This design was run with a modified .lib file in place of the original IHP SG13G2 PDK's. Gate delays, capacitances and power were changed (see the excerpt below), so these are not the results of the original IHP SG13G2. The PDK's .lef, .gds and wire RC files are unchanged.

`config.mk`:
```
export PLATFORM = ihp-sg13g2
export DESIGN_NAME = apb_slave_decoder
export DESIGN_NICKNAME = d
export VERILOG_FILES = /design/src/rtl/apb_slave_decoder.sv
export SDC_FILE = /design/constraint.sdc
export NUM_CORES = 1
export LEC_CHECK = 0
export ABC_AREA = 1
export BUFFER_PORTS_ARGS = -buffer_cell sg13g2_buf_2
export CORE_ASPECT_RATIO = 0.7
export CORE_MARGIN = 18
export CORE_UTILIZATION = 39
export CTS_CLUSTER_SIZE = 4
export DETAILED_ROUTE_END_ITERATION = 7
export LIB_FILES = /design/modified/sg13g2_stdcell_typ_1p20V_25C.lib
export MAX_ROUTING_LAYER = Metal4
export PLACE_DENSITY = 0.88
export SLEW_MARGIN = 10
export SYNTH_ARGS = -nofsm -noshare
export SYNTH_HDL_FRONTEND = slang
export SYNTH_SLANG_ARGS = --single-unit
export TNS_END_PERCENT = 30
```
`constraint.sdc`:
```
create_clock -name pclk -period 1.9 [get_ports pclk]
set_input_delay 0.475 -clock pclk [delete_from_list [all_inputs] [get_ports pclk]]
set_output_delay 0.475 -clock pclk [all_outputs]
set_load 0.05 [all_outputs]
```
`src/rtl/apb_slave_decoder.sv`:
```
// APB fan-out decoder: routes one upstream APB master to NO_OF_SLAVES address regions,
// answering unmapped, timed-out and malformed accesses itself and counting them.
module apb_slave_decoder #(
   parameter int NO_OF_SLAVES    = 4,
   parameter int ADDR_WIDTH      = 32,
   parameter int DATA_WIDTH      = 32,
   parameter int SLAVE_SPAN_LOG2 = 12,
   parameter int TIMEOUT_CYCLES  = 16
) (
   input  logic                               pclk,
   input  logic                               preset,
   input  logic                               psel,
   input  logic                               penable,
   input  logic                               pwrite,
   input  logic [ADDR_WIDTH-1:0]              paddr,
   input  logic [DATA_WIDTH-1:0]              pwdata,
   input  logic [DATA_WIDTH/8-1:0]            pstrb,
   input  logic [2:0]                         pprot,
   output logic [DATA_WIDTH-1:0]              prdata,
   output logic                               pready,
   output logic                               pslverr,
   output logic [NO_OF_SLAVES-1:0]            psel_s,
   output logic                               penable_s,
   output logic [ADDR_WIDTH-1:0]              paddr_s,
   output logic                               pwrite_s,
   output logic [DATA_WIDTH-1:0]              pwdata_s,
   output logic [DATA_WIDTH/8-1:0]            pstrb_s,
   output logic [2:0]                         pprot_s,
   input  logic [NO_OF_SLAVES*DATA_WIDTH-1:0] prdata_s,
   input  logic [NO_OF_SLAVES-1:0]            pready_s,
   input  logic [NO_OF_SLAVES-1:0]            pslverr_s,
   output logic [7:0]                         err_count,
   output logic [1:0]                         last_err_code
);
   localparam int IW = (NO_OF_SLAVES > 1) ? $clog2(NO_OF_SLAVES) : 1;
   localparam int HI = SLAVE_SPAN_LOG2 + IW;
   localparam logic [IW:0] NS = NO_OF_SLAVES[IW:0];
   localparam logic [7:0] TO = TIMEOUT_CYCLES[7:0];

   typedef enum logic [1:0] {IDLE, ACCESS, ERR_RESP} state_t;

   state_t state, state_n;
   logic [IW-1:0] dec_idx, idx_q;
   logic dec_mapped, mapped_q, hi_set, latch;
   logic [7:0] cnt, cnt_n;
   logic err_evt;
   logic [1:0] err_code;
   logic [NO_OF_SLAVES-1:0] dec_onehot, acc_onehot;
   logic [NO_OF_SLAVES-1:0][DATA_WIDTH-1:0] rdata_arr;

   assign paddr_s  = paddr;
   assign pwrite_s = pwrite;
   assign pwdata_s = pwdata;
   assign pstrb_s  = pstrb;
   assign pprot_s  = pprot;

   assign dec_idx = paddr[SLAVE_SPAN_LOG2 +: IW];
   // Any address bit above the slave-index field lands outside every region.
   generate
      if (HI < ADDR_WIDTH) begin : g_hi
         assign hi_set = |paddr[ADDR_WIDTH-1:HI];
      end else begin : g_nohi
         assign hi_set = 1'b0;
      end
   endgenerate
   assign dec_mapped = !hi_set && ({1'b0, dec_idx} < NS);

   assign rdata_arr = prdata_s;
   generate
      for (genvar i = 0; i < NO_OF_SLAVES; i++) begin : g_sel
         assign dec_onehot[i] = (dec_idx == IW'(i));
         assign acc_onehot[i] = (idx_q == IW'(i));
      end
   endgenerate

   always_ff @(posedge pclk or posedge preset) begin
      if (preset) begin
         state         <= IDLE;
         idx_q         <= '0;
         mapped_q      <= 1'b0;
         cnt           <= '0;
         err_count     <= '0;
         last_err_code <= 2'b00;
      end else begin
         state <= state_n;
         cnt   <= cnt_n;
         if (latch) begin
            idx_q    <= dec_idx;
            mapped_q <= dec_mapped;
         end
         if (err_evt) begin
            if (err_count != 8'hFF) err_count <= err_count + 8'd1;
            last_err_code <= err_code;
         end
      end
   end

   always_comb begin
      state_n   = state;
      cnt_n     = cnt;
      latch     = 1'b0;
      err_evt   = 1'b0;
      err_code  = 2'b00;
      psel_s    = '0;
      penable_s = 1'b0;
      pready    = 1'b0;
      pslverr   = 1'b0;
      prdata    = '0;
      if (!preset) begin
         case (state)
            IDLE: begin
               cnt_n = '0;
               if (psel && !penable) begin
                  latch   = 1'b1;
                  psel_s  = dec_mapped ? dec_onehot : '0;
                  state_n = ACCESS;
               end else if (psel && penable) begin
                  pready   = 1'b1;
                  pslverr  = 1'b1;
                  err_evt  = 1'b1;
                  err_code = 2'b11;
               end
            end
            ACCESS: begin
               if (!psel) begin
                  state_n = IDLE;
                  cnt_n   = '0;
               end else if (!mapped_q) begin
                  pready   = 1'b1;
                  pslverr  = 1'b1;
                  err_evt  = 1'b1;
                  err_code = 2'b01;
                  state_n  = IDLE;
               end else begin
                  psel_s    = acc_onehot;
                  penable_s = penable;
                  pready    = pready_s[idx_q];
                  pslverr   = pslverr_s[idx_q];
                  prdata    = rdata_arr[idx_q];
                  // A slave answering on the last allowed cycle beats the timeout.
                  if (pready_s[idx_q]) begin
                     state_n = IDLE;
                     cnt_n   = '0;
                  end else begin
                     cnt_n = cnt + 8'd1;
                     if (cnt_n == TO) state_n = ERR_RESP;
                  end
               end
            end
            ERR_RESP: begin
               pready   = 1'b1;
               pslverr  = 1'b1;
               err_evt  = 1'b1;
               err_code = 2'b10;
               cnt_n    = '0;
               state_n  = IDLE;
            end
            default: state_n = IDLE;
         endcase
      end
   end
endmodule

```
`ihp-sg13g2_excerpts/config.mk`:
```
# Some lines of ihp-sg13g2/config.mk
# A value set with ?= is a default, which the design's own settings replace.
export DONT_USE_CELLS += \
sg13g2_lgcp_1 \
sg13g2_sighold \
sg13g2_slgcp_1 \
sg13g2_dfrbp_2
export IO_PLACER_V ?= Metal2
export IO_PLACER_H ?= Metal3
export MIN_ROUTING_LAYER    ?= Metal2
export MAX_ROUTING_LAYER    ?= Metal5
```
`ihp-sg13g2_excerpts/tech.lef`:
```
# Some lines of ihp-sg13g2/lef/sg13g2_tech.lef
LAYER Metal1
  TYPE ROUTING ;
  DIRECTION HORIZONTAL ;
  PITCH 0.42 ;
  WIDTH 0.16 ;
END Metal1
LAYER Metal2
  TYPE ROUTING ;
  DIRECTION VERTICAL ;
  PITCH 0.48 ;
  WIDTH 0.20 ;
END Metal2
LAYER Metal3
  TYPE ROUTING ;
  DIRECTION HORIZONTAL ;
  PITCH 0.42 ;
  WIDTH 0.20 ;
END Metal3
LAYER Metal4
  TYPE ROUTING ;
  DIRECTION VERTICAL ;
  PITCH 0.48 ;
  WIDTH 0.20 ;
END Metal4
LAYER Metal5
  TYPE ROUTING ;
  DIRECTION HORIZONTAL ;
  PITCH 0.42 ;
  WIDTH 0.20 ;
END Metal5
# Some lines of ihp-sg13g2/lef/sg13g2_stdcell.lef
SITE CoreSite
  CLASS CORE ;
  SIZE 0.48 BY 3.78 ;
END CoreSite
```
`ihp-sg13g2_excerpts/setRC.tcl`:
```
# Some lines of ihp-sg13g2/setRC.tcl
# kohm/um and pF/um, for estimates until the routed wires are extracted.
set_layer_rc -layer Metal2 -resistance 2.53519E-03 -capacitance 1.69121E-04
set_layer_rc -layer Metal3 -resistance 1.54329E-03 -capacitance 1.82832E-04
set_layer_rc -layer Metal4 -resistance 6.31424E-04 -capacitance 1.66454E-04
set_layer_rc -layer Metal5 -resistance 6.84051E-04 -capacitance 8.57431E-05
set_wire_rc -signal -resistance 2.07259E-03 -capacitance 1.73072E-04
set_wire_rc -clock -resistance 2.48603E-03 -capacitance 1.44812E-04
```
`ihp-sg13g2_excerpts/modified/cells.lib`:
```
/* modified .lib (not the original values) */
/* An excerpt, not the whole library; the values are the modified ones that the flow read. It holds,
   for a selection of cell families, the type with the most total area after synthesis (run 1). It
   also covers part of the worst setup path after layout (run 1). Some of that path's arcs have
   their delay table, with only the index points near the path's slews and loads. Where several
   tables fit an arc's edges, the slowest sets its delay; tables that set no delay on this path are
   left out. Further tables are examples, with their first few index points only. Other cells,
   attributes and tables are omitted. */
/* /design/modified/sg13g2_stdcell_typ_1p20V_25C.lib (modified) */
library (sg13g2_stdcell_typ_1p20V_25C) {
  delay_model : table_lookup;
  capacitive_load_unit (1,pf);
  leakage_power_unit : "1pW";
  time_unit : "1ns";
  voltage_unit : "1V";
  input_threshold_pct_fall : 50;
  input_threshold_pct_rise : 50;
  nom_voltage : 1.2;
  output_threshold_pct_fall : 50;
  output_threshold_pct_rise : 50;
  slew_lower_threshold_pct_fall : 20;
  slew_lower_threshold_pct_rise : 20;
  slew_upper_threshold_pct_fall : 80;
  slew_upper_threshold_pct_rise : 80;
  power_lut_template (POWER_7x7ds1) {
    variable_1 : input_transition_time;
    variable_2 : total_output_net_capacitance;
  }
  lu_table_template (TIMING_DELAY_7x7ds1) {
    variable_1 : input_net_transition;
    variable_2 : total_output_net_capacitance;
  }
  power_lut_template (passive_POWER_7x1ds1) {
    variable_1 : input_transition_time;
  }
  cell (sg13g2_a21oi_1) {
    area : 9.072;
    pin (Y) {
      direction : "output";
      function : "!((A1*A2)+B1)";
      timing () {
        related_pin : "A1";
        timing_sense : negative_unate;
        timing_type : combinational;
        cell_rise (TIMING_DELAY_7x7ds1) {
          index_1 ("0.0186, 0.0966");
          index_2 ("0.001, 0.0234");
          values ( \
            "0.0361209, 0.137601", \
            "0.0559388, 0.162595" \
          );
        }
      }
    }
    pin (A1) {
      direction : "input";
      capacitance : 0.00274267;
    }
    pin (A2) {
      direction : "input";
      capacitance : 0.00277504;
    }
    pin (B1) {
      direction : "input";
      capacitance : 0.00261924;
    }
  }
  cell (sg13g2_a22oi_1) {
    area : 10.8486;
    cell_leakage_power : 124.979;
    pin (Y) {
      direction : "output";
      function : "!((A1*A2)+(B1*B2))";
      timing () {
        related_pin : "B2";
        timing_sense : negative_unate;
        timing_type : combinational;
        when : "(A1 * !A2)";
        cell_fall (TIMING_DELAY_7x7ds1) {
          index_1 ("0.0966, 0.174");
          index_2 ("0.001, 0.0234");
          values ( \
            "0.0460847, 0.131223", \
            "0.0571177, 0.159026" \
          );
        }
      }
      internal_power () {
        related_pin : "B2";
        rise_power (POWER_7x7ds1) {
          index_1 ("0.0186, 0.0966");
          index_2 ("0.001, 0.0234, 0.039");
          values ( \
            "0.00211273, 0.00231223, 0.0023026", \
            "0.00189653, 0.00212761, 0.00217694" \
          );
        }
      }
    }
    pin (A1) {
      direction : "input";
      capacitance : 0.00282429;
    }
    pin (A2) {
      direction : "input";
      capacitance : 0.00281708;
    }
    pin (B1) {
      direction : "input";
      capacitance : 0.00276446;
    }
    pin (B2) {
      direction : "input";
      capacitance : 0.002744;
    }
  }
  cell (sg13g2_and2_1) {
    area : 9.072;
    cell_leakage_power : 122.473;
    pin (X) {
      direction : "output";
      function : "(A*B)";
      timing () {
        related_pin : "A";
        timing_sense : positive_unate;
        timing_type : combinational;
        cell_rise (TIMING_DELAY_7x7ds1) {
          index_1 ("0.0186, 0.0966, 0.174");
          index_2 ("0.001, 0.0234");
          values ( \
            "0.0636456, 0.129679", \
            "0.0945477, 0.161515", \
            "0.114827, 0.182587" \
          );
        }
      }
    }
    pin (A) {
      direction : "input";
      capacitance : 0.00185607;
    }
    pin (B) {
      direction : "input";
      capacitance : 0.00185137;
    }
  }
  cell (sg13g2_buf_1) {
    area : 7.2576;
    cell_leakage_power : 86.0473;
    pin (X) {
      direction : "output";
      function : "A";
      timing () {
        related_pin : "A";
        timing_sense : positive_unate;
        timing_type : combinational;
        cell_rise (TIMING_DELAY_7x7ds1) {
          index_1 ("0.0186, 0.0966");
          index_2 ("0.0234, 0.039, 0.0648");
          values ( \
            "0.128, 0.176369, 0.256209", \
            "0.165643, 0.214091, 0.293806" \
          );
        }
      }
      internal_power () {
        related_pin : "A";
        rise_power (POWER_7x7ds1) {
          index_1 ("0.0186, 0.0966");
          index_2 ("0.001, 0.0234");
          values ( \
            "0.00531441, 0.00569571", \
            "0.00506204, 0.00537457" \
          );
        }
      }
    }
    pin (A) {
      direction : "input";
      capacitance : 0.00181071;
    }
  }
  cell (sg13g2_buf_2) {
    area : 9.072;
    pin (X) {
      direction : "output";
      function : "A";
      timing () {
        related_pin : "A";
        timing_sense : positive_unate;
        timing_type : combinational;
        cell_rise (TIMING_DELAY_7x7ds1) {
          index_1 ("0.0186, 0.0966, 0.174, 0.3294");
          index_2 ("0.001, 0.0468, 0.078");
          values ( \
            "0.0622358, 0.140084, 0.188663", \
            "0.103794, 0.182843, 0.231368", \
            "0.130684, 0.211376, 0.259976", \
            "0.169599, 0.254986, 0.302795" \
          );
        }
      }
    }
    pin (A) {
      direction : "input";
      capacitance : 0.00209541;
    }
  }
  cell (sg13g2_dfrbpq_1) {
    area : 48.9888;
    cell_leakage_power : 377.782;
    pin (Q) {
      direction : "output";
      function : "IQ";
      timing () {
        related_pin : "CLK";
        timing_sense : non_unate;
        timing_type : rising_edge;
        cell_rise (TIMING_DELAY_7x7ds1) {
          index_1 ("0.0186, 0.0966");
          index_2 ("0.0234, 0.039, 0.0648");
          values ( \
            "0.192754, 0.230439, 0.292966", \
            "0.225941, 0.263727, 0.325942" \
          );
        }
      }
    }
    pin (CLK) {
      direction : "input";
      capacitance : 0.0026035;
      internal_power () {
        rise_power (passive_POWER_7x1ds1) {
          index_1 ("0.0186, 0.0966");
          values ( \
            "0.0133666, 0.0128992" \
          );
        }
      }
    }
    pin (D) {
      direction : "input";
      capacitance : 0.00133444;
    }
    pin (RESET_B) {
      direction : "input";
      capacitance : 0.00478146;
    }
    ff (IQ,IQN) {
      clear : "RESET_B'";
      clocked_on : "CLK";
      next_state : "D";
    }
  }
  cell (sg13g2_inv_1) {
    area : 5.4432;
    cell_leakage_power : 47.2524;
    pin (Y) {
      direction : "output";
      function : "!(A)";
      timing () {
        related_pin : "A";
        timing_sense : negative_unate;
        timing_type : combinational;
        cell_rise (TIMING_DELAY_7x7ds1) {
          index_1 ("0.0186, 0.0966, 0.174");
          index_2 ("0.001, 0.0234");
          values ( \
            "0.0133671, 0.055183", \
            "0.0258917, 0.0827964", \
            "0.0321485, 0.10467" \
          );
        }
      }
    }
    pin (A) {
      direction : "input";
      capacitance : 0.0028101;
    }
  }
  cell (sg13g2_nand2_1) {
    area : 7.2576;
    cell_leakage_power : 81.2456;
    pin (Y) {
      direction : "output";
      function : "!(A*B)";
      timing () {
        related_pin : "A";
        timing_sense : negative_unate;
        timing_type : combinational;
        cell_rise (TIMING_DELAY_7x7ds1) {
          index_1 ("0.0186, 0.0966");
          index_2 ("0.001, 0.0234");
          values ( \
            "0.0186288, 0.0712254", \
            "0.0358386, 0.106201" \
          );
        }
      }
    }
    pin (A) {
      direction : "input";
      capacitance : 0.0024819;
    }
    pin (B) {
      direction : "input";
      capacitance : 0.00256118;
    }
  }
  cell (sg13g2_nor2b_1) {
    area : 9.072;
    pin (Y) {
      direction : "output";
      function : "!(A+!B_N)";
      timing () {
        related_pin : "B_N";
        timing_sense : positive_unate;
        timing_type : combinational;
        cell_rise (TIMING_DELAY_7x7ds1) {
          index_1 ("0.0966, 0.174, 0.3294");
          index_2 ("0.039, 0.0648, 0.108");
          values ( \
            "0.215857, 0.313879, 0.477919", \
            "0.230184, 0.328277, 0.492421", \
            "0.251091, 0.349205, 0.513207" \
          );
        }
      }
    }
    pin (A) {
      direction : "input";
      capacitance : 0.0026019;
    }
    pin (B_N) {
      direction : "input";
      capacitance : 0.00201668;
    }
  }
  cell (sg13g2_nor3_1) {
    area : 9.072;
    cell_leakage_power : 97.9366;
    pin (Y) {
      direction : "output";
      function : "!(A+B+C)";
    }
    pin (A) {
      direction : "input";
      capacitance : 0.00267977;
    }
    pin (B) {
      direction : "input";
      capacitance : 0.00268981;
    }
    pin (C) {
      direction : "input";
      capacitance : 0.0025799;
    }
  }
  cell (sg13g2_o21ai_1) {
    area : 9.072;
    cell_leakage_power : 65.8528;
    pin (Y) {
      direction : "output";
      function : "!((A1+A2)*B1)";
      timing () {
        related_pin : "A1";
        timing_sense : negative_unate;
        timing_type : combinational;
        cell_rise (TIMING_DELAY_7x7ds1) {
          index_1 ("0.0186, 0.0966");
          index_2 ("0.001, 0.0234, 0.039");
          values ( \
            "0.0695152, 0.232572, 0.344223", \
            "0.0991622, 0.266273, 0.378219" \
          );
        }
      }
    }
    pin (A1) {
      direction : "input";
      capacitance : 0.00340527;
    }
    pin (A2) {
      direction : "input";
      capacitance : 0.00337401;
    }
    pin (B1) {
      direction : "input";
      capacitance : 0.00324173;
    }
  }
  cell (sg13g2_xnor2_1) {
    area : 14.5152;
    cell_leakage_power : 101.279;
    pin (Y) {
      direction : "output";
      function : "!(A^B)";
      timing () {
        related_pin : "A";
        timing_sense : non_unate;
        timing_type : combinational;
        cell_rise (TIMING_DELAY_7x7ds1) {
          index_1 ("0.0186, 0.0966");
          index_2 ("0.001, 0.0234");
          values ( \
            "0.0489565, 0.167773", \
            "0.073744, 0.196725" \
          );
        }
      }
    }
    pin (A) {
      direction : "input";
      capacitance : 0.00432878;
    }
    pin (B) {
      direction : "input";
      capacitance : 0.003918;
    }
  }
}
```
Results with the modified .lib:
# [Word level (Yosys, flattened, before mapping)]
# Cells that the tools add are included.
[op_classes] n_reduce_logical=13 n_eq_ne=13 shift=0 n_div=0 n_lt_le_gt_ge=1 muxes=53 n_mul=0 bitwise=1 add_sub_neg=2
[op_table] cell="32-bit two-way mux" n=5
[op_table] cell="32-bit binary-select mux with 2-bit select" n=1
[op_table] cell="8-bit two-way mux" n=3
[op_table] cell="1-bit two-way mux" n=22
[op_table] cell="4-bit two-way mux" n=5
[op_table] cell="18-bit OR reduction" n=1
[op_table] cell="8-bit by 1-bit adder with 8-bit output (second input constant)" n=2
[op_table] cell="2-bit two-way mux" n=8
[op_table] cell="8-bit one-hot mux with 2 select lines" n=1
[op_table] cell="2-bit equality test (second input constant)" n=5
[op_table] cell="1-bit one-hot mux with 3 select lines" n=3
[op_table] cell="8-bit by 5-bit equality test with 1-bit output (second input constant)" n=1
[op_table] cell="8-bit != test (second input constant)" n=1
[op_table] cell="4-bit one-hot mux with 2 select lines" n=1
[op_table] cell="2-bit by 1-bit equality test with 1-bit output (second input constant)" n=3
[op_table] cell="2-bit zero test" n=3
[op_table] cell="2-bit one-hot mux with 3 select lines" n=1
[op_table] cell="3-bit AND reduction" n=2
[op_table] cell="5-bit != test (second input constant)" n=1
[op_table] cell="1-bit binary-select mux with 2-bit select" n=2
[op_table] cell="2-bit one-hot mux with 2 select lines" n=1
[op_table] cell="2-bit by 3-bit < comparator with 1-bit output (second input constant)" n=1
[op_table] cell="3-bit != test (second input constant)" n=1
[op_table] cell="1-bit logical AND" n=2
[op_table] cell="other kinds (6)" n=7
[word_totals] regBits=23 memories=0 mem_bits_ro=0 mem_bits_rw=0 latchBits=0

# [Logic depth before layout (Yosys ltp)]
# Gate-level depths: netlist (run 1).
[logic_depth] ltp_word=7 mapped_depth=9 ltp_nobuf=9

# [Worst setup path before layout (run 1)]
# Ideal clock, no wire load.
[synth_timing] kind="input to output" from="in preset" to="out prdata[10]" slack_ps=169 required_time_ps=1425 path_stages=6 n_path_buf=1 arrival_ps=1256 path_cell_list="inv_1 -> nand2_2 -> nor2_2 -> inv_2 -> buf_8 -> a21oi_1"
[synth_between] elab_chain_len=1
[synth_lines] item="start: declaration" line="11" text="input logic preset,"
[synth_lines] item="32-bit two-way mux" line="109" text="if (!preset) begin"
[synth_lines] item="end: declaration" line="19" text="output logic [DATA_WIDTH-1:0] prdata,"
# Every way passes these cells.

# [Worst setup path in the final report (run 1)]
[layout_timing] from="reg idx_q[0]" to="out prdata[14]"
[layout_between] elab_chain_len=6
[layout_lines] item="start: declaration" line="43" text="logic [IW-1:0] dec_idx, idx_q;"
[layout_lines] item="start signal: assignment" line="88" text="idx_q <= dec_idx;"
[layout_lines] item="32-bit binary-select mux with 2-bit select" line="139" text="prdata = rdata_arr[idx_q];"
[layout_lines] item="32-bit two-way mux (not written as such)" line="139"
[layout_lines] item="32-bit two-way mux" line="128" text="end else if (!mapped_q) begin"
[layout_lines] item="32-bit two-way mux" line="125" text="if (!psel) begin"
[layout_lines] item="32-bit two-way mux" line="110" text="case (state)"
[layout_lines] item="32-bit two-way mux" line="109"
# Every way passes these cells. The select of a mux whose other input is x is not followed.

# [Cells and area after synthesis (run 1), for the excerpt's cell types]
[synth_cell_usage] cell="dfrbpq_1" n=23 total_area_um2=1126.7
[synth_cell_usage] cell="a22oi_1" n=64 total_area_um2=694.3
[synth_cell_usage] cell="buf_1" n=78 total_area_um2=566.1
[synth_cell_usage] cell="a21oi_1" n=44 total_area_um2=399.2
[synth_cell_usage] cell="nor3_1" n=28 total_area_um2=254.0
[synth_cell_usage] cell="nand2_1" n=25 total_area_um2=181.4
[synth_cell_usage] cell="inv_1" n=31 total_area_um2=168.7
[synth_cell_usage] cell="xnor2_1" n=5 total_area_um2=72.6
[synth_cell_usage] cell="buf_2" n=6 total_area_um2=54.4
[synth_cell_usage] cell="nor2b_1" n=6 total_area_um2=54.4
[synth_cell_usage] cell="and2_1" n=1 total_area_um2=9.1
[synth_cell_usage] cell="o21ai_1" n=1 total_area_um2=9.1
[synth_cell_usage] cell="types not in the excerpt (15)" n=75 total_area_um2=760.2
[synth_cell_usage] cell="total" n=387 total_area_um2=4350.3

# [Slew, load and delay along the final worst setup path (run 1)]
# Extracted parasitics: loads include the wires, and delays are computed at the effective capacitance, not at the whole load.
[layout_path_start] kind="register to output" launch_clk_at_ns=0.2038
[layout_arcs] cell="dfrbpq_1" arc="CLK -> Q" edge_in_out="rise -> rise" wire_delay_in_ns=0.0000 input_transition_ns=0.0476 fanout=6 load_pF=0.0288 arc_delay_ns=0.2180
[layout_arcs] cell="nor2b_1" arc="B_N -> Y" edge_in_out="rise -> rise" wire_delay_in_ns=0.0002 input_transition_ns=0.1065 fanout=8 load_pF=0.0396 arc_delay_ns=0.2194
[layout_arcs] cell="buf_2" arc="A -> X" edge_in_out="rise -> rise" wire_delay_in_ns=0.0009 input_transition_ns=0.2209 fanout=5 load_pF=0.0209 arc_delay_ns=0.1780
[layout_arcs] cell="buf_1" arc="A -> X" edge_in_out="rise -> rise" wire_delay_in_ns=0.0004 input_transition_ns=0.0648 fanout=8 load_pF=0.0342 arc_delay_ns=0.1835
[layout_arcs] cell="a22oi_1" arc="B2 -> Y" edge_in_out="rise -> fall" wire_delay_in_ns=0.0005 input_transition_ns=0.1608 fanout=1 load_pF=0.0061 arc_delay_ns=0.0777
[layout_arcs] cell="a21oi_1" arc="A1 -> Y" edge_in_out="fall -> rise" wire_delay_in_ns=0.0000 input_transition_ns=0.0655 fanout=1 load_pF=0.0048 arc_delay_ns=0.0658
[layout_arcs] cell="buf_2" arc="A -> X" edge_in_out="rise -> rise" wire_delay_in_ns=0.0000 input_transition_ns=0.0614 fanout=1 load_pF=0.0545 arc_delay_ns=0.1751
[layout_capture] arrival_ns=1.3241 required_time_ns=1.4250 slack_ns=0.1009

Results with the modified .lib:
==> results of run 1 <==
power groups by stage:
stage	registers [W]	logic (W)	clock network, W
after floorplan	0.00121	0.00104	0
after detailed placement	0.00112	0.00149	0
after global routing	0.00112	0.00165	0.000217
final	0.00111	0.00151	0.000189
after CTS	0.00111	0.00149	0.000197
after global placement	0.00111	0.00144	0
state kept, by name, summed over array words and instances, names as in the netlist:
name and cells:
mapped_q 1, state 2, cnt 8, err_count 8
idx_q 2, last_err_code 2
stage by stage:
| stage | cell area, um2 | util, % | setup WS, ps |
|---|---|---|---|
| final | 6010 | 55.0 | 101 |
| after global routing | 6010 | 55.0 | 4.95 |
| after CTS | 6010 | 55.0 | 110 |
| after detailed placement | 5930 | 54.3 | 111 |
| after global placement | 5930 | 54.3 | 178 |
| after floorplan | 4350 | - | 169 |
cell type report:
type,count,area [um2],area share (%)
clock inverters,1,5.44,0.0905
flip-flops and latches,23,1130,18.7
clock buffers,5,72.6,1.21
inverters,33,183,3.05
multi-input cells,242,2310,38.5
repair buffers,261,2310,38.4
cells by family after synthesis:
group / Yosys count / share of synthesized area (%)
AOI/OAI and AO/OA: 112 / 26.3
xor gates and xnor gates: 5 / 1.67
buffers and inverters: 122 / 21.0
DFF: 23 / 25.9
and+or+nand+nor: 125 / 25.2
per-layer routing:
metal | vias up | GRT usage, %
Metal5 | - | -
Metal4 | 0 | 0.293
Metal3 | 139 | 18.2
Metal2 | 1578 | 24.7
Metal1 | 1658 | -
path summary, 6_finish.rpt:
path	start	end	slack, ps	cells past startpoint
worst max-delay path	idx_q[0]	prdata[14]	100	6
worst min-delay path	cnt[2]	cnt[2]	240	2
worst max register to register	idx_q[0]	state[0]	820	8
worst min register to register	cnt[2]	cnt[2]	240	2
max in group asynchronous	preset	err_count[0]	620	5
min in group asynchronous	preset	cnt[0]	710	3
cells in the final DEF, fill, tap and decap left out, types with 6 or more instances in the layout:
cell type | synthesis | layout
inv_1 | 31 | 32
a21oi_1 | 44 | 44
a22oi_1 | 64 | 64
nor3_1 | 28 | 28
buf_2 | 6 | 230
nor2_1 | 33 | 33
nor2b_1 | 6 | 6
nand2_1 | 25 | 25
dfrbpq_1 | 23 | 23
nand3_1 | 8 | 8
buf_1 | 78 | 31
nor2_2 | 7 | 7
worst max-delay path: cells and delay by family (launching register included):
kind                   cells  cell delay [ps]
DFF                        1              220
and+or+nand+nor            1              220
AOI/OAI and AO/OA          2              150
buffers and inverters      3              540
==> flow_metrics.env, run 1 <==
export IMPL_dr_wl_metal3_um=7930
export IMPL_synthesis_nets=599
export IMPL_slew_viol_final=0
export IMPL_leakage_nw=307
export IMPL_post_cts_resized=0
export IMPL_via_per_inst=5.97
export IMPL_switching_share_pct=42.4
export IMPL_antenna_found_initial=0
export IMPL_io_pins=333
export IMPL_rsz0062_at_grt="no"
export IMPL_comb_power_share_pct=53.8
export IMPL_critical_path_required_ps=1420
export IMPL_seqPwrFrac_pct=39.4
export IMPL_num_vias=3375
export IMPL_taps=0
export IMPL_avgSynthCellArea_um2=11.2
export IMPL_fmax_mhz=556
export IMPL_period_share_pct=94.7
export IMPL_clk_latency_ps=210
export IMPL_cts_tree="built"
export IMPL_cp_data_arrival_time_ps=1320
export IMPL_placed_cells=559
export IMPL_drt_first_pass_iters=4
export IMPL_final_fill_count=639
export IMPL_drv_cap=0
export IMPL_min_period_ps=1800
export IMPL_io_buffers=228
export IMPL_path_max_fanout=8
export IMPL_cts_sinks=23
export IMPL_ir_drop_mv=7.06
export IMPL_critical_path_class="reg2out"
export IMPL_grt_max_degree=9
export IMPL_synth_main_ff_cell="dfrbpq_1"
export IMPL_core_area_um2=10900
export IMPL_detailed_place_hpwl_um=14800
export IMPL_syn_area_um2=4350
export IMPL_tightestPinTransition_ps=250
export IMPL_rows=23
export IMPL_clkPwrFrac_pct=6.7
export IMPL_timing_hold_ws_ps=242
export IMPL_cp_end_kind="primary output"
export IMPL_drive_gt1_share_pct=44.6
export IMPL_drc=0
export IMPL_p_total_w=0.00281
export IMPL_finalClockSkew_ps=6.05
export IMPL_synth_top_cell_by_area="dfrbpq_1"
export IMPL_slowest_stage="dfrbpq_1"
export IMPL_drt_first_iter_violations=162
export IMPL_synthTopCellsByArea="dfrbpq_1 26%, a22oi_1 16%, buf_1 13%"
export IMPL_wl_um=16600
export IMPL_start_util_pct=39.8
export IMPL_cp_start_kind="register"
export IMPL_root_buffer="buf_4"
export IMPL_hold_violations=0
export IMPL_yosys_warnings=1
export IMPL_wire_per_inst_um=29.4
export IMPL_drv_fanout=0
export IMPL_synth_top_area_share_pct=25.9
export IMPL_cts_max_level=2
export IMPL_area_growth_pct=38.1
export IMPL_slew_headroom_pct=90.0
export IMPL_dr_wl_metal4_um=461
export IMPL_slowest_delay_ps=220
export IMPL_netSwitchingPower_w=0.00119
export IMPL_p_int_w=0.00162
export IMPL_die_area_um2=20200
export IMPL_synth_cell_type_count=27
export IMPL_postCtsSetupRepairBufs=0
export IMPL_wl_metal2_um=8190
export IMPL_nNetsFinal=778
export IMPL_p_per_area_nw_per_um2=467
export IMPL_grt_pass1_wl_um=24700
export IMPL_status="finished clean"
export IMPL_cts_buffers=5
export IMPL_die_h_um=124
export IMPL_hold_path_class="reg2reg"
export IMPL_crit_top_cell="buf_2"
export IMPL_tns_ps=0
export IMPL_ctsHoldBuffers=0
export IMPL_antenna_left=0
export IMPL_die_x_um=162
export IMPL_grt_overflow=0
export IMPL_yosysMostFrequentCell="buf_1"
export IMPL_seq_area_frac_synth_pct=25.9
export IMPL_yosys_register_bits=23
export IMPL_diodes=0
export IMPL_clk_pin_slew_worst_paths_ps=50
export IMPL_clockBufferDepth=2
export IMPL_finalNonFillerCells=565
export IMPL_setup_viol=0
export IMPL_grt_util_all_layers_pct=14.7
export IMPL_crit_chain="nor2b_1 -> buf_2 -> buf_1 -> a22oi_1 -> a21oi_1 -> buf_2"
export IMPL_synth_cells=387
export IMPL_place_congestion=0.775
export IMPL_top_layer="Metal4"
export IMPL_first_global_vias=3465
export IMPL_synth_commonest_cells="78 x buf_1, 64 x a22oi_1, 44 x a21oi_1"
(Power assumes the default switching activity.)
==> inputs of run 2 (changes only) <==
--- a/config.mk
+++ b/config.mk
@@ -13,7 +13,6 @@
 export CTS_CLUSTER_SIZE = 4
 export DETAILED_ROUTE_END_ITERATION = 7
 export LIB_FILES = /design/modified/sg13g2_stdcell_typ_1p20V_25C.lib
-export MAX_ROUTING_LAYER = Metal4
 export PLACE_DENSITY = 0.88
 export SLEW_MARGIN = 10
 export SYNTH_ARGS = -nofsm -noshare
Results with the modified .lib:
==> run 2 against run 1 <==
  * Non-clock buffer count did not move
  * Sequential cell count stayed put
  * Critical path depth up 3
  * Setup slack improved by 9.9 ps
  * Register-to-register slack is essentially flat
  * Fmax rose by 0.55%
  * Global-route usage down 4.1 points
  * Total power fell by 0.11%
  * First-iteration DRC count decreased by 17%
  * Highest routed layer unchanged
==> flow_metrics.env, run 2 (synthesized netlist as in run 1, its figures left out) <==
export IMPL_status="finished clean"
export IMPL_crit_start="psel"
export IMPL_final_fill_count=639
export IMPL_slowest_delay_ps=180
export IMPL_cp_start_kind="primary input"
export IMPL_num_vias=3372
export IMPL_tns_ps=0
export IMPL_leakage_nw=307
export IMPL_p_per_area_nw_per_um2=467
export IMPL_critical_path_required_ps=1420
export IMPL_drc=0
export IMPL_grt_overflow=0
export IMPL_min_period_ps=1790
export IMPL_rsz0062_at_grt="no"
export IMPL_grt_util_all_layers_pct=10.6
export IMPL_area_growth_pct=38.1
export IMPL_antenna_left=0
export IMPL_post_cts_resized=0
export IMPL_period_share_pct=94.2
export IMPL_tightestPinTransition_ps=243
export IMPL_taps=0
export IMPL_r2r_start="idx_q[0]"
export IMPL_detailed_place_hpwl_um=14800
export IMPL_io_buffers=228
export IMPL_die_x_um=162
export IMPL_io_pins=333
export IMPL_drt_first_pass_iters=4
export IMPL_cp_end_kind="primary output"
export IMPL_crit_chain="buf_2 -> inv_2 -> nor3_2 -> nand2_2 -> nor2_2 -> inv_2 -> buf_1 -> a21oi_1 -> buf_2"
export IMPL_antenna_found_initial=0
export IMPL_critical_path_class="in2out"
export IMPL_core_area_um2=10900
export IMPL_ir_drop_mv=7.06
export IMPL_drv_fanout=0
export IMPL_path_max_fanout=8
export IMPL_die_h_um=124
export IMPL_diodes=0
export IMPL_cts_buffers=5
export IMPL_largest_registers="cnt: 8 flops, err_count: 8 flops"
export IMPL_cp_data_arrival_time_ps=1310
export IMPL_slowest_stage="buf_2"
export IMPL_clk_pin_slew_worst_paths_ps=50
export IMPL_nNetsFinal=778
export IMPL_wl_um=16600
export IMPL_drv_cap=0
export IMPL_slew_viol_final=0
export IMPL_hold_violations=0
export IMPL_ctsHoldBuffers=0
export IMPL_grt_pass1_wl_um=24600
export IMPL_cts_sinks=23
export IMPL_rrSetupSlack_ps=820
export IMPL_grt_max_degree=9
export IMPL_die_area_um2=20200
export IMPL_wire_per_inst_um=29.4
export IMPL_drt_first_iter_violations=135
export IMPL_clk_latency_ps=210
export IMPL_cts_tree="built"
export IMPL_postCtsSetupRepairBufs=0
export IMPL_hold_path_class="reg2reg"
export IMPL_hp_start="cnt[2]"
export IMPL_layout_common_cells="230 x buf_2, 64 x a22oi_1, 44 x a21oi_1, 33 x nor2_1, 32 x inv_1"
export IMPL_start_util_pct=39.8
export IMPL_place_congestion=0.615
export IMPL_setup_viol=0
export IMPL_cts_max_level=2
export IMPL_via_per_inst=5.97
export IMPL_drive_gt1_share_pct=44.6
export IMPL_slew_headroom_pct=90.3
export IMPL_first_global_vias=3426
export IMPL_fmax_mhz=559
export IMPL_root_buffer="buf_4"
export IMPL_clockBufferDepth=2
export IMPL_final_core_util_pct=55.0
export IMPL_finalClockSkew_ps=6.48
export IMPL_mostFrequentLayoutCell="buf_2"
export IMPL_rows=23
==> run 2: cell counts in the layout (fill, tap and decap cells not counted) <==
No cell type changed its count.
==> run 2: worst paths after layout <==
| path | endpoint | depth (start not counted) |
|---|---|---|
| max | prdata[27] | 9 |
| min | cnt[2] | 2 |
| max reg2reg | state[0] | 8 |
| min reg2reg | cnt[2] | 2 |
| max in group asynchronous | err_count[0] | 5 |
| min in group asynchronous | cnt[0] | 3 |
==> run 2: critical path: cells and delay by family <==
kind            cells  cell delay [ps]
compound gates      1               90
buf+inv             5              520
simple gates        3              240
==> run 2: layout make-up <==
cell class,instances,area [um2],area share [%]
clock inverters,1,5.44,0.0905
inverters,33,183,3.05
flip-flops and latches,23,1130,18.7
multi-input cells,242,2310,38.5
clock buffers,5,72.6,1.21
repair buffers,261,2310,38.4
==> run 2: routing by layer <==
layer | routed length [um] | global-route usage (%)
Metal2 | 8170 | 24.7
Metal5 | 0 | 0
Metal4 | 491 | 0.293
Metal3 | 7960 | 18.2
==> run 2: per-stage QoR <==
stage	instance area [um2]	setup slack (ps)	instances	total power, W	hold slack [ps]
6_report	6010	111	565	0.00281	245
5_1_grt	6010	4.55	565	0.00299	261
4_1_cts	6010	110	565	0.00280	245
3_5_place_dp	5930	111	559	0.00261	232
3_3_place_gp	5930	178	559	0.00256	227
2_1_floorplan	4350	169	387	0.00225	216
==> run 2: power by group <==
| group | total [W] | switching, W | internal [W] |
|---|---|---|---|
| logic | 0.00151 | 0.00100 | 0.000504 |
| registers | 0.00111 | 0.0000867 | 0.00102 |
| clock network | 0.000190 | 0.0000981 | 0.0000913 |
| total | 0.00281 | 0.00119 | 0.00162 |
==> inputs of run 3 (changes only) <==
--- a/config.mk
+++ b/config.mk
@@ -9,11 +9,12 @@
 export BUFFER_PORTS_ARGS = -buffer_cell sg13g2_buf_2
 export CORE_ASPECT_RATIO = 0.7
 export CORE_MARGIN = 18
-export CORE_UTILIZATION = 39
+export CORE_UTILIZATION = 40
+export CTS_BUF_LIST = sg13g2_buf_8
 export CTS_CLUSTER_SIZE = 4
 export DETAILED_ROUTE_END_ITERATION = 7
 export LIB_FILES = /design/modified/sg13g2_stdcell_typ_1p20V_25C.lib
-export PLACE_DENSITY = 0.88
+export PLACE_DENSITY = 0.9
 export SLEW_MARGIN = 10
 export SYNTH_ARGS = -nofsm -noshare
 export SYNTH_HDL_FRONTEND = slang
==> constraint.sdc (replaced) <==
create_clock -name pclk -period 1.9 [get_ports pclk]
set_input_delay 0.475 -clock pclk [delete_from_list [all_inputs] [get_ports pclk]]
set_output_delay 0.475 -clock pclk [all_outputs]
set_load 0.01 [all_outputs]
Results with the modified .lib:
==> run 3 against run 2 <==
  * Register-to-register slack about the same
  * Hold slack worse by 6.8 ps
  * Core utilization up 3.5 points
  * Cell area up 0.54%
  * Routed wire length up 2.0%
  * Combinational power down 18%
  * Sequential cell count unchanged
  * Die area down 1.9%
  * Sequential share of layout area down 0.10 points
  * Critical path depth up 1
  * Count of clock-buffer cells in the layout unchanged
==> flow_metrics.env, run 3 (synthesized netlist as in run 1, its figures left out) <==
export IMPL_postCtsSetupRepairBufs=0
export IMPL_clockBufferDepth=2
export IMPL_r2r_cells=7
export IMPL_grt_pass1_wl_um=24500
export IMPL_antenna_left=0
export IMPL_ctsHoldBuffers=0
export IMPL_wl_um=17000
export IMPL_min_period_ps=1780
export IMPL_core_area_um2=10300
export IMPL_setup_viol=0
export IMPL_slew_headroom_pct=89.9
export IMPL_tns_ps=0
export IMPL_cts_tree="built"
export IMPL_hp_start="cnt[0]"
export IMPL_rsz0062_at_grt="no"
export IMPL_num_vias=3359
export IMPL_ir_drop_mv=7.45
export IMPL_drv_cap=0
export IMPL_fmax_mhz=561
export IMPL_grt_util_all_layers_pct=10.9
export IMPL_die_h_um=123
export IMPL_cp_end_kind="primary output"
export IMPL_cts_buffers=5
export IMPL_path_max_fanout=8
export IMPL_critical_path_class="in2out"
export IMPL_placed_cells=557
export IMPL_critical_path_required_ps=1420
export IMPL_layout_common_cells="231 x buf_2, 64 x a22oi_1, 44 x a21oi_1, 33 x nor2_1, 32 x inv_1"
export IMPL_area_growth_pct=38.9
export IMPL_cts_max_level=2
export IMPL_p_total_w=0.00266
export IMPL_io_pins=333
export IMPL_worstHoldEndpoint="cnt[0]"
export IMPL_taps=0
export IMPL_slew_viol_final=0
export IMPL_r2r_start="idx_q[0]"
export IMPL_place_congestion=0.637
export IMPL_finalNonFillerCells=563
export IMPL_largest_registers="cnt: 8 flops, err_count: 8 flops"
export IMPL_post_cts_resized=0
export IMPL_drive_gt1_share_pct=44.9
export IMPL_drc=0
export IMPL_rrSetupSlack_ps=830
export IMPL_mostFrequentLayoutCell="buf_2"
export IMPL_hold_path_class="reg2reg"
export IMPL_rows=22
export IMPL_die_area_um2=19800
export IMPL_drt_first_pass_iters=4
export IMPL_antenna_found_initial=0
export IMPL_nNetsFinal=776
export IMPL_period_share_pct=93.7
export IMPL_via_per_inst=5.97
export IMPL_p_per_area_nw_per_um2=440
export IMPL_final_fill_count=596
export IMPL_cts_sinks=23
export IMPL_reg2reg_to="cnt[7]"
export IMPL_first_global_vias=3313
export IMPL_clk_pin_slew_worst_paths_ps=30
export IMPL_detailed_place_hpwl_um=15100
export IMPL_root_buffer="buf_8"
export IMPL_pre_cts_ws_ps=122
export IMPL_wire_per_inst_um=30.1
export IMPL_hold_violations=0
export IMPL_clk_latency_ps=150
export IMPL_grt_overflow=0
export IMPL_grt_max_degree=9
export IMPL_io_buffers=228
export IMPL_min_path_cells=2
export IMPL_start_util_pct=42.1
export IMPL_tightestPinTransition_ps=253
export IMPL_drt_first_iter_violations=156
export IMPL_die_x_um=161
export IMPL_leakage_nw=271
export IMPL_finalClockSkew_ps=1.07
export IMPL_setup_ws_ps=119
export IMPL_status="finished clean"
export IMPL_drv_fanout=0
export IMPL_cp_data_arrival_time_ps=1310
export IMPL_diodes=0
export IMPL_cp_start_kind="primary input"
run 3: cell types whose count changed in the layout (fill, tap and decap cells not counted):
| cell | change |
|---|---|
| buf_2 | +1 |
| buf_8 | +5 |
| buf_1 | -3 |
| buf_4 | -5 |
run 3: critical path, cell delays in order:
cell     delay, ps
buf_2           80
inv_2           30
nor3_2          90
nand2_2         70
nor2_2          70
inv_2           60
buf_2          130
buf_1          120
a21oi_1         70
buf_2          110
run 3: metal layers:
layer | track usage [%] | vias to the layer above | routed length (um)
Metal1 | - | 1652 | -
Metal2 | 24.9 | 1583 | 8290
Metal3 | 19.1 | 124 | 8170
Metal4 | 0.160 | 0 | 491
Metal5 | 0 | - | 0
run 3: layout make-up:
cell class | count | area (um2) | area share (%)
clock buffers | 5 | 118 | 1.95
clock inverters | 1 | 5.44 | 0.0900
inverters | 33 | 183 | 3.03
multi-input cells | 242 | 2310 | 38.3
flip-flops and latches | 23 | 1130 | 18.6
repair buffers | 259 | 2300 | 38.0
run 3: report_power, final:
group | switching, W | internal, W | total [W]
Clock | 0.000119 | 0.000182 | 0.000301
Sequential | 0.0000883 | 0.00102 | 0.00111
Combinational | 0.000751 | 0.000492 | 0.00124
run 3: stage by stage:
step	hold slack (ps)	area [um2]	utilization, %
detailed placement	228	5920	57.3
global placement	227	5920	57.3
floorplan	216	4350	-
finish	239	6050	58.5
global route	254	6050	58.5
CTS	236	6050	58.5
run 3: worst max path at each step:
stage,end,from
2_1_floorplan,prdata[10],preset
3_3_place_gp,prdata[5],psel
3_5_place_dp,prdata[4],psel
4_1_cts,prdata[4],psel
5_1_grt,prdata[4],psel
6_report,prdata[4],psel
